$ cat config.mk
export PLATFORM = ihp-sg13g2
export DESIGN_NAME = buck_pwm_gen
export DESIGN_NICKNAME = d
export VERILOG_FILES = /design/src/rtl/buck_pwm_gen.sv
export SDC_FILE = /design/constraint.sdc
export NUM_CORES = 1
export LEC_CHECK = 0
export BUFFER_PORTS_ARGS = -buffer_cell sg13g2_buf_2
export CAP_MARGIN = 20
export CORE_MARGIN = 20
export CORE_UTILIZATION = 36
export CTS_BUF_LIST = sg13g2_buf_2 sg13g2_buf_4 sg13g2_buf_8
export DETAILED_ROUTE_END_ITERATION = 10
export PLACE_DENSITY = 0.52
export SLEW_MARGIN = 20
export SYNTH_ARGS = -nofsm -noshare
export SYNTH_HDL_FRONTEND = slang
export SYNTH_SLANG_ARGS = --single-unit
$ cat constraint.sdc
create_clock -name clk -period 7.5 [get_ports clk]
set_input_delay 1.5 -clock clk [delete_from_list [all_inputs] [get_ports clk]]
set_output_delay 1.5 -clock clk [all_outputs]
set_load 0.01 [all_outputs]
$ cat src/rtl/buck_pwm_gen.sv
// PWM gate generator for the buck emulation model. Period and duty are programmable,
// with soft-start ramping, updates only at period boundaries, and a minimum off-time clamp.
module buck_pwm_gen #(
  parameter int CNT_W      = 16,
  parameter int PERIOD_RST = 200,
  parameter int DUTY_RST   = 100,
  parameter int SS_STEP    = 4,
  parameter int MIN_OFF    = 2
) (
  input  logic             clk,
  input  logic             rst,
  input  logic             en,
  input  logic             cfg_valid,
  output logic             cfg_ready,
  input  logic [CNT_W-1:0] cfg_period,
  input  logic [CNT_W-1:0] cfg_duty,
  output logic             gate,
  output logic             cyc_start,
  output logic             ss_done
);

  typedef enum logic [1:0] {IDLE, SOFT, RUN} state_e;

  localparam logic [CNT_W-1:0] PER_R   = CNT_W'(PERIOD_RST);
  localparam logic [CNT_W-1:0] DUTY_R  = CNT_W'(DUTY_RST);
  localparam logic [CNT_W-1:0] MOFF    = CNT_W'(MIN_OFF);
  localparam logic [CNT_W-1:0] PER_MIN = CNT_W'(2);
  localparam logic [CNT_W:0]   STEP    = (CNT_W+1)'(SS_STEP);

  state_e           state_q, state_d;
  logic [CNT_W-1:0] cnt_q, cnt_d, eff_q, eff_d;
  logic [CNT_W-1:0] period_q, period_d, target_q, target_d;
  logic [CNT_W-1:0] sh_per_q, sh_per_d, sh_duty_q, sh_duty_d;
  logic             pending_q, pending_d;
  logic             gate_d, cyc_d, ss_d;

  logic [CNT_W-1:0] per_clamp, lim, duty_clamp, ramp_min;
  logic [CNT_W:0]   ramp;
  logic             boundary, apply, xfer;

  assign cfg_ready = !pending_q;

  always_comb begin
    per_clamp  = (cfg_period < PER_MIN) ? PER_MIN : cfg_period;
    lim        = (per_clamp >= MOFF) ? per_clamp - MOFF : '0;
    duty_clamp = (cfg_duty < lim) ? cfg_duty : lim;
  end

  assign boundary = (state_q != IDLE) && (cnt_q == period_q - 1'b1);
  assign apply    = pending_q && (boundary || state_q == IDLE);
  // Transfers only happen with nothing pending, so a boundary copy always
  // uses the shadow captured before this cycle.
  assign xfer     = cfg_valid && !pending_q;

  always_comb begin
    period_d  = apply ? sh_per_q  : period_q;
    target_d  = apply ? sh_duty_q : target_q;
    pending_d = xfer ? 1'b1 : (apply ? 1'b0 : pending_q);
    sh_per_d  = xfer ? per_clamp  : sh_per_q;
    sh_duty_d = xfer ? duty_clamp : sh_duty_q;

    ramp     = {1'b0, eff_q} + STEP;
    ramp_min = (ramp < {1'b0, target_d}) ? ramp[CNT_W-1:0] : target_d;

    state_d = state_q;
    cnt_d   = boundary ? '0 : cnt_q + 1'b1;
    eff_d   = eff_q;
    case (state_q)
      IDLE: begin
        cnt_d = '0;
        eff_d = '0;
        if (en) state_d = SOFT;
      end
      SOFT: if (boundary) begin
        eff_d = ramp_min;
        if (ramp_min == target_d) state_d = RUN;
      end
      RUN: if (boundary) eff_d = target_d;
      default: state_d = IDLE;
    endcase
    if (!en) begin
      state_d = IDLE;
      cnt_d   = '0;
      eff_d   = '0;
    end

    gate_d = (state_d != IDLE) && (cnt_d < eff_d);
    cyc_d  = (state_d != IDLE) && (cnt_d == '0);
    ss_d   = (state_d == RUN);
  end

  always_ff @(posedge clk or negedge rst) begin
    if (!rst) begin
      state_q   <= IDLE;
      cnt_q     <= '0;
      eff_q     <= '0;
      period_q  <= PER_R;
      target_q  <= DUTY_R;
      sh_per_q  <= PER_R;
      sh_duty_q <= DUTY_R;
      pending_q <= 1'b0;
      gate      <= 1'b0;
      cyc_start <= 1'b0;
      ss_done   <= 1'b0;
    end else begin
      state_q   <= state_d;
      cnt_q     <= cnt_d;
      eff_q     <= eff_d;
      period_q  <= period_d;
      target_q  <= target_d;
      sh_per_q  <= sh_per_d;
      sh_duty_q <= sh_duty_d;
      pending_q <= pending_d;
      gate      <= gate_d;
      cyc_start <= cyc_d;
      ss_done   <= ss_d;
    end
  end

endmodule

==> results of run 1 <==
-- area by class of cell --
cell class / instances / area (um^2) / share of cell area [%]
clock buffer: 17 / 401 / 2.76
clock inverter: 11 / 59.9 / 0.413
inverter: 84 / 463 / 3.19
multi-input combinational: 746 / 7870 / 54.2
sequential: 101 / 4950 / 34.1
timing repair buffer: 97 / 775 / 5.34
-- worst min-delay path by stage --
| stage | startpoint | endpoint | slack, ns |
|---|---|---|---|
| 2_1_floorplan | sh_duty_q[2] | sh_duty_q[2] | 0.26 |
| 3_3_place_gp | sh_per_q[11] | sh_per_q[11] | 0.28 |
| 3_5_place_dp | sh_per_q[11] | sh_per_q[11] | 0.28 |
| 4_1_cts | sh_per_q[0] | sh_per_q[0] | 0.29 |
| 5_1_grt | sh_per_q[4] | sh_per_q[4] | 0.30 |
| 6_report | sh_per_q[0] | sh_per_q[0] | 0.29 |
-- through the flow --
| stage | hold WS (ns) | std cells | area (um^2) | total power, uW |
|---|---|---|---|---|
| floorplan | 0.262 | 1009 | 14100 | 1160 |
| global placement | 0.276 | 1028 | 14100 | 1240 |
| detailed placement | 0.280 | 1028 | 14100 | 1240 |
| CTS | 0.291 | 1056 | 14500 | 1560 |
| global route | 0.304 | 1056 | 14500 | 1630 |
| finish | 0.286 | 1056 | 14500 | 1550 |
-- cells by family (layout without fill, tap and decap cells) --
kind of cell	after synthesis	after routing	share of synthesized area, %
AO/OA/AOI/OAI	244	244	17.9
buffers and inverters	162	209	8.92
XOR/XNOR	49	49	5.05
flip-flops	101	101	35.2
multiplexers	56	56	7.22
AND/OR/NAND/NOR	397	397	25.7
-- flip-flops by register name (all words and copies together), names as in the netlist --
register and count:
cyc_start 1, cnt_q 16, pending_q 1, period_q 16, sh_per_q 16, gate 1
eff_q 16, sh_duty_q 16, target_q 16, state_q 1, ss_done 1
-- worst register-to-register path: stages, from the launching register on --
cell,delay (ns)
dfrbpq_1,0.21
or4_1,0.32
or4_1,0.25
a21o_1,0.11
a221oi_1,0.40
buf_1,0.26
and4_1,0.19
or4_1,0.23
a22oi_1,0.15
a221oi_1,0.27
nor2_1,0.13
a221oi_1,0.29
or2_1,0.18
buf_1,0.23
mux2_1,0.22
o21ai_1,0.23
a221oi_1,0.13
or3_1,0.15
a21o_1,0.11
a221oi_1,0.15
-- metal layers --
layer | share of wire [%] | global-route usage, % | wire length [um]
Metal5 | 0 | 0 | 0
Metal2 | 49 | 17.8 | 16100
Metal3 | 48 | 13.4 | 16000
Metal4 | 3.1 | 0.191 | 1020
-- power by group through the flow --
stage	registers [uW]	logic [uW]	clock network, uW
2_1_floorplan	910	247	0
3_3_place_gp	939	303	0
3_5_place_dp	939	304	0
4_1_cts	932	305	324
5_1_grt	942	342	343
6_report	929	306	320
-- cells in the final DEF, fill, tap and decap left out --
cell,count
a21o_1,20
inv_1,94
and2_1,20
a21oi_1,66
nor2_1,97
nand2_1,78
a22oi_1,23
nor3_2,3
nor4_2,5
nand2b_1,20
mux2_1,56
nor3_1,37
nand4_1,13
or3_1,7
a21oi_2,2
buf_1,58
xnor2_1,37
nor2_2,1
inv_4,1
or2_1,14
o21ai_1,99
and3_1,7
nand3b_1,4
a221oi_1,34
and4_1,12
nand3_1,38
or4_1,9
buf_8,17
buf_2,39
xor2_1,12
nor2b_1,10
nor4_1,20
and3_2,2
dfrbpq_1,101
==> flow_summary.yaml, run 1 <==
run_status:
  status: "finished with violations"
  violations: "fanout limit"
route:
  drt_iter0_drc: 306
  viasPerCell: 6.88
  num_vias: 7269
  drtAntennaViolNets: 0
  routed_wl_mm: 33.1
  drc: 0
  wl_per_cell_um: 31.3
  firstDrtPassIters: 4
critical_path:
  r2r_cells: 19
  cp_cell_sequence: "buf_2 > nor4_1 > nand4_1 > and2_1 > a221oi_1 > a21o_1 > a221oi_1 > or4_1 > nand3_1 > a21oi_1 > nor4_1 > nand2_1 > a21o_1 > a221oi_1 > nor4_1 > or4_1 > buf_1 > mux2_1 > mux2_1"
  r2r_start: "period_q[2]"
  crit_cells: 19
  path_delay_family: "simple AND/OR/NAND/NOR gates"
  r2r_setup_slack_ns: 3.14
  worstSetupEndpointType: "flip-flop"
  critPathMaxStageDelay_ns: 0.36
  criticalPathCategory: "in2reg"
  crit_start: "cfg_period[10]"
  start_kind: "input port"
  cp.buffers_inverters: 2
  required_ns: 7.62
  r2r-end: "gate"
  arrival_ns: 4.98
  cp_slowest_cell: "nand4_1"
  cp-endpoint: "sh_duty_q[7]"
  crit_fanout: 8
logic_synthesis:
  yosys.area.top_type_share_pct: 35.2
  yosysSeqAreaShare_pct: 35.2
  synth_top_area_cell: "dfrbpq_1"
  synth_nets: 1045
  syn_area_per_cell_um2: 13.9
  synth_most_common_cell: "dfrbpq_1"
  synth_area_um2: 14100
  ys_seq_elements: 101
  ys_warn_count: 1
  synth_cells: 1009
  ys_types: 35
  synth_ff_type: "dfrbpq_1"
  yosys-top-cells-area: "dfrbpq_1 35%, mux2_1 7.2%, o21ai_1 6.4%"
  netlist_top_cells_count: "101 x dfrbpq_1, 99 x o21ai_1, 97 x nor2_1"
timing:
  fmax_mhz: 206
  drv_fanout: 1
  fin_crit_sh_pct: 64.7
  max_slew_margin_pct: 78.5
  fin_skew_ns: 0.00822
  hold_viol: 0
  fin_crit_ns: 4.86
  setup_viol_count_final: 0
  worst_slew_pin_slew_ns: 0.539
  rsz0062_at_grt: "no"
  drv_slew: 0
  tns_ns: 0
  fin_ws_ns: 2.64
global_routing:
  grt_pass1_vias: 7565
  antenna_found_initial: 0
  grt_max_degree: 17
  grt_first_pass_wirelength_mm: 51.1
  gr-usage-all-layers_pct: 7.74
  overflow: 0
floorplan:
  start_util_pct: 37.0
  die_h_um: 238
  core_um2: 38000
  die_area_um2: 56500
  die_w_um: 238
  fp-row-count: 51
  tap_cells: 0
  io_pins: 40
clocking:
  clockBufferDepth: 2
  cts_resized: 0
  cts_sinks: 101
  clk_pin_slew_ns: 0.03
  cts_hold_buf: 0
  cts_tree: "done"
  htree_levels: 4
  cts_setup_buffers: 0
  cts_root_buffer: "buf_8"
  clock_latency_ns: 0.24
  numCtsBuffers: 17
pwr:
  power_frac_seq_pct: 59.7
  p_sw_share_pct: 24.5
  internal-power_uw: 1170
  pwr-share-comb_pct: 19.7
  power.leakage_uw: 1.51
  ir_worst_vdd_uv: 1780
  power.net_switching_uw: 381
  cellPowerDensity_nw_per_um2: 107
  clkPwrFrac_pct: 20.6
finish:
  drive_above_1_share_pct: 6.63
  fill_cells: 2494
  num_antenna_cells: 0
  nets: 1083
  utilization_pct: 38.2
  syn_to_final_growth_pct: 3.15
place:
  place_congestion: 0.527
  numPortBuffers: 39
  dp_hpwl_mm: 26.7
  dpl_worst_slack_ns: 2.45
min_path:
  hold_path_class: "reg2reg"
  hold_depth: 2
job:
  maxCapViolations: 0
No activity file was read; power rests on OpenSTA's default activity.
==> run 2: changes to the inputs <==
==> constraint.sdc (replaced) <==
create_clock -name clk -period 4.9 [get_ports clk]
set_input_delay 0.98 -clock clk [delete_from_list [all_inputs] [get_ports clk]]
set_output_delay 0.98 -clock clk [all_outputs]
set_load 0.01 [all_outputs]
==> run 2 against run 1 <==
  * The run still ends with fanout limit unresolved
  * Utilization about the same
  * Count of clock-buffer cells in the layout unchanged
  * Sequential power increased by 53%
  * Critical path depth stayed put
  * Critical path type unchanged
==> flow_summary.yaml, run 2 (synthesized netlist as in run 1, its figures left out) <==
place:
  place_congestion: 0.518
  dp_hpwl_mm: 26.4
  dp.cells: 1030
  numPortBuffers: 39
global_routing:
  grt_max_degree: 17
  gr-usage-all-layers_pct: 7.69
  antenna_found_initial: 0
  overflow: 0
  grt_first_pass_wirelength_mm: 50.7
  grt_pass1_vias: 7470
timing:
  drv_fanout: 1
  fin_skew_ns: 0.00482
  tns_ns: 0
  fmax_mhz: 227
  drv_slew: 0
  worst_slew_pin_slew_ns: 0.439
  max_slew_margin_pct: 82.5
  fin_crit_ns: 4.41
  rsz0062_at_grt: "no"
  hold_viol: 0
  setup_viol_count_final: 0
  fin_crit_sh_pct: 89.9
critical_path:
  criticalPathCategory: "in2reg"
  r2r_setup_slack_ns: 0.76
  cp_slowest_cell: "nor4_1"
  path_common_cell: "a221oi_1"
  start_kind: "input port"
  worstSetupEndpointType: "flip-flop"
  required_ns: 5.02
  critPathMaxStageDelay_ns: 0.38
  r2r_cells: 19
  path_delay_family: "simple AND/OR/NAND/NOR gates"
  cp_cell_sequence: "buf_2 > nor4_1 > nand4_1 > and2_1 > a221oi_1 > a21o_1 > a221oi_1 > or4_1 > a21oi_1 > nor3_1 > nor4_1 > nand2_1 > a21o_1 > a221oi_1 > nor3_1 > or4_1 > buf_1 > mux2_1 > mux2_1"
  arrival_ns: 4.53
  r2r_start: "period_q[2]"
  crit_fanout: 8
  r2r-end: "gate"
  cp.buffers_inverters: 2
floorplan:
  start_util_pct: 37.0
  die_h_um: 238
  tap_cells: 0
  core_um2: 38000
  die_area_um2: 56500
  io_pins: 40
  fp-row-count: 51
  die_w_um: 238
clocking:
  cts_setup_buffers: 0
  clockBufferDepth: 2
  cts_root_buffer: "buf_8"
  cts_resized: 0
  cts_sinks: 101
  clock_latency_ns: 0.24
  clk_pin_slew_ns: 0.03
  numCtsBuffers: 17
  cts_hold_buf: 0
  cts_tree: "done"
  htree_levels: 4
route:
  wl_per_cell_um: 31.1
  routed_wl_mm: 32.9
  top_layer: "Metal5"
  drt_iter0_drc: 392
  drt-metal2-wl_mm: 16.0
  wl_metal4_um: 978
  drtAntennaViolNets: 0
  viasPerCell: 6.92
  drc: 0
  num_vias: 7317
  metal3_length_mm: 15.9
  firstDrtPassIters: 4
job:
  maxCapViolations: 0
pwr:
  power.leakage_uw: 1.51
  ir_worst_vdd_uv: 1980
  cellPowerDensity_nw_per_um2: 163
finish:
  nets: 1085
  layout_commonest_cell: "dfrbpq_1"
  multi_input_area_um2: 7870
  num_antenna_cells: 0
  layout_common_cells: "101 x dfrbpq_1, 99 x o21ai_1, 97 x nor2_1"
  final_cells: 1058
  utilization_pct: 38.2
  drive_above_1_share_pct: 6.62
  fill_cells: 2507
  area.sequential_um2: 4950
  syn_to_final_growth_pct: 3.25
min_path:
  holdPathEnd: "sh_per_q[13]"
  min-delay-start: "sh_per_q[13]"
  hold_path_class: "reg2reg"
  hold_depth: 2
run_status:
  violations: "fanout limit"
  status: "finished with violations"
[run 2: cell count changes in the layout (fill, tap and decap cells not counted)]
cell | previous run | this run
buf_1 | 58 | 60
[run 2: per-stage QoR]
stage	instance area (um^2)	power [uW]	hold slack (ns)	setup slack, ns
floorplan	14100	1770	0.262	1.06
global placement	14100	1900	0.272	0.479
detailed placement	14100	1900	0.279	0.303
CTS	14500	2380	0.288	0.564
global route	14500	2490	0.303	0.284
finish	14500	2370	0.287	0.494
[run 2: cell type report]
type                    instances  area share, %
clock inverters                11          0.412
multi-input cells             746           54.2
repair buffers                 99           5.43
flip-flops and latches        101           34.1
inverters                      84           3.18
clock buffers                  17           2.76
[run 2: worst max path at each step]
stage	start	to	slack [ns]	depth (start not counted)
after floorplan	cfg_period[14]	sh_duty_q[0]	1.06	23
after global placement	cfg_period[11]	sh_duty_q[1]	0.48	19
after detailed placement	cfg_period[10]	sh_duty_q[4]	0.30	19
after CTS	cfg_period[10]	sh_duty_q[4]	0.56	19
after global routing	cfg_period[10]	sh_duty_q[1]	0.28	19
final	cfg_period[10]	sh_duty_q[4]	0.49	19
[run 2: worst register-to-register path: cells and delay by family (launching register included)]
kind	cells	stage delay [ns]
flip-flops	1	0.21
AND/OR/NAND/NOR	7	1.57
multiplexers	1	0.21
AO/OA/AOI/OAI	9	1.61
buffers and inverters	2	0.38
[run 2: where the power goes]
group          switching [uW]  internal, uW  total, uW
combinational             262           208        471
sequential               95.2          1330       1420
clock                     215           260        476
total                     572          1790       2370
[run 2: per-layer routing]
layer   up-vias  global-route usage [%]
Metal5        -                       0
Metal4        4                 0.00762
Metal3      152                    13.1
Metal2     3474                    18.1
Metal1     3687                       -
==> run 3: changes to the inputs <==
--- a/config.mk
+++ b/config.mk
@@ -5,7 +5,7 @@
 export SDC_FILE = /design/constraint.sdc
 export NUM_CORES = 1
 export LEC_CHECK = 0
-export BUFFER_PORTS_ARGS = -buffer_cell sg13g2_buf_2
+export BUFFER_PORTS_ARGS = -buffer_cell sg13g2_buf_1
 export CAP_MARGIN = 20
 export CORE_MARGIN = 20
 export CORE_UTILIZATION = 36
==> run 3 against run 2 <==
  * Clock power rose by 2%
  * Largest power group unchanged
  * Clock skew grew 0.0011 ns
  * Wire length down 0.97%
  * The run still ends with fanout limit unresolved
  * Global-route usage shrank 0.050 points
  * Count of clock-buffer cells in the layout is the same
==> flow_summary.yaml, run 3 (synthesized netlist as in run 1, its figures left out) <==
timing:
  tns_ns: 0
  fmax_mhz: 239
  hold_viol: 0
  fin_crit_ns: 4.19
  drv_fanout: 1
  max_slew_margin_pct: 83.6
  rsz0062_at_grt: "no"
  setup_viol_count_final: 0
  fin_skew_ns: 0.00591
  drv_slew: 0
  worst_slew_pin_slew_ns: 0.411
  fin_crit_sh_pct: 85.5
clocking:
  clk_pin_slew_ns: 0.03
  htree_levels: 4
  cts_resized: 0
  clockBufferDepth: 2
  clock_latency_ns: 0.24
  cts_root_buffer: "buf_8"
  cts_sinks: 101
  cts_setup_buffers: 0
  numCtsBuffers: 17
  cts_tree: "done"
  cts_hold_buf: 0
finish:
  layout_common_cells: "102 x buf_1, 101 x dfrbpq_1, 99 x o21ai_1"
  fin_area_um2: 14500
  syn_to_final_growth_pct: 2.90
  layout_commonest_cell: "buf_1"
  num_antenna_cells: 0
  drive_above_1_share_pct: 2.92
  nets: 1088
place:
  placed_cell_area_um2: 14000
  dp_hpwl_mm: 26.2
  place_congestion: 0.504
  numPortBuffers: 39
run_status:
  status: "finished with violations"
  violations: "fanout limit"
global_routing:
  grt_first_pass_wirelength_mm: 50.2
  grt_max_degree: 17
  antenna_found_initial: 0
  grt_pass1_vias: 7311
  overflow: 0
  gr-usage-all-layers_pct: 7.64
floorplan:
  start_util_pct: 37.0
  fp-row-count: 51
  core_um2: 38000
  tap_cells: 0
  die_h_um: 238
  io_pins: 40
  die_area_um2: 56500
  die_w_um: 238
critical_path:
  worstSetupEndpointType: "flip-flop"
  criticalPathCategory: "in2reg"
  r2r_setup_slack_ns: 0.78
  r2r_start: "period_q[2]"
  r2r-end: "gate"
  arrival_ns: 4.31
  r2r_cells: 19
  required_ns: 5.02
  start_kind: "input port"
  crit_start: "cfg_period[10]"
  crit_fanout: 8
min_path:
  hold_depth: 2
  hold_path_class: "reg2reg"
  holdPathEnd: "sh_per_q[13]"
  min-delay-start: "sh_per_q[13]"
pwr:
  power.leakage_uw: 1.52
  ir_worst_vdd_uv: 3350
  cellPowerDensity_nw_per_um2: 164
route:
  drc: 0
  wl_per_cell_um: 30.7
  num_vias: 7318
  routed_wl_mm: 32.6
  viasPerCell: 6.90
  drtAntennaViolNets: 0
  firstDrtPassIters: 5
  drt_iter0_drc: 396
job:
  maxCapViolations: 0
## run 3: final cells by class
cell class,instances,area (um^2)
Inverter,84,463
Timing Repair Buffer,102,740
Clock buffer,17,401
Sequential cell,101,4950
Fill cell,2492,23600
Clock inverter,11,59.9
Multi-Input combinational cell,746,7870
## run 3: critical path, stage by stage
cell and delay [ns]:
buf_1 0.09, nor4_1 0.21, nand4_1 0.20, and2_1 0.16, a221oi_1 0.31, a21o_1 0.18, a221oi_1 0.08, or4_1 0.24
a21oi_1 0.11, nor3_1 0.06, nor4_1 0.31, o21ai_1 0.11, a21o_1 0.13, a221oi_1 0.23, nor3_1 0.09, or4_1 0.36
buf_1 0.20, mux2_1 0.16, mux2_1 0.11
## run 3: how the worst max path moves through the flow
stage / endpoint
2_1_floorplan: sh_duty_q[0]
3_3_place_gp: sh_duty_q[11]
3_5_place_dp: sh_duty_q[11]
4_1_cts: sh_duty_q[12]
5_1_grt: sh_duty_q[12]
6_report: sh_duty_q[11]
## run 3: metrics by stage
stage | power [uW] | utilization, % | setup slack, ns | hold slack (ns) | cells
3_5_place_dp | 1900 | 36.9 | 0.479 | 0.277 | 1033
4_1_cts | 2390 | 38.1 | 0.736 | 0.286 | 1061
5_1_grt | 2490 | 38.1 | 0.477 | 0.298 | 1061
3_3_place_gp | 1900 | 36.9 | 0.564 | 0.280 | 1033
2_1_floorplan | 1770 | - | 1.06 | 0.262 | 1009
6_report | 2380 | 38.1 | 0.712 | 0.281 | 1061
## run 3: routing by layer
| metal | GRT usage [%] | wire length [um] | vias to the layer above |
|---|---|---|---|
| Metal5 | 0 | 30 | - |
| Metal4 | 0.221 | 1300 | 3 |
| Metal1 | - | - | 3696 |
| Metal2 | 18.0 | 15700 | 3403 |
| Metal3 | 12.9 | 15600 | 216 |
## run 3: power breakdown
group	switching, uW	internal, uW
registers	97.5	1330
logic	261	205
clock network	225	260
total	583	1790
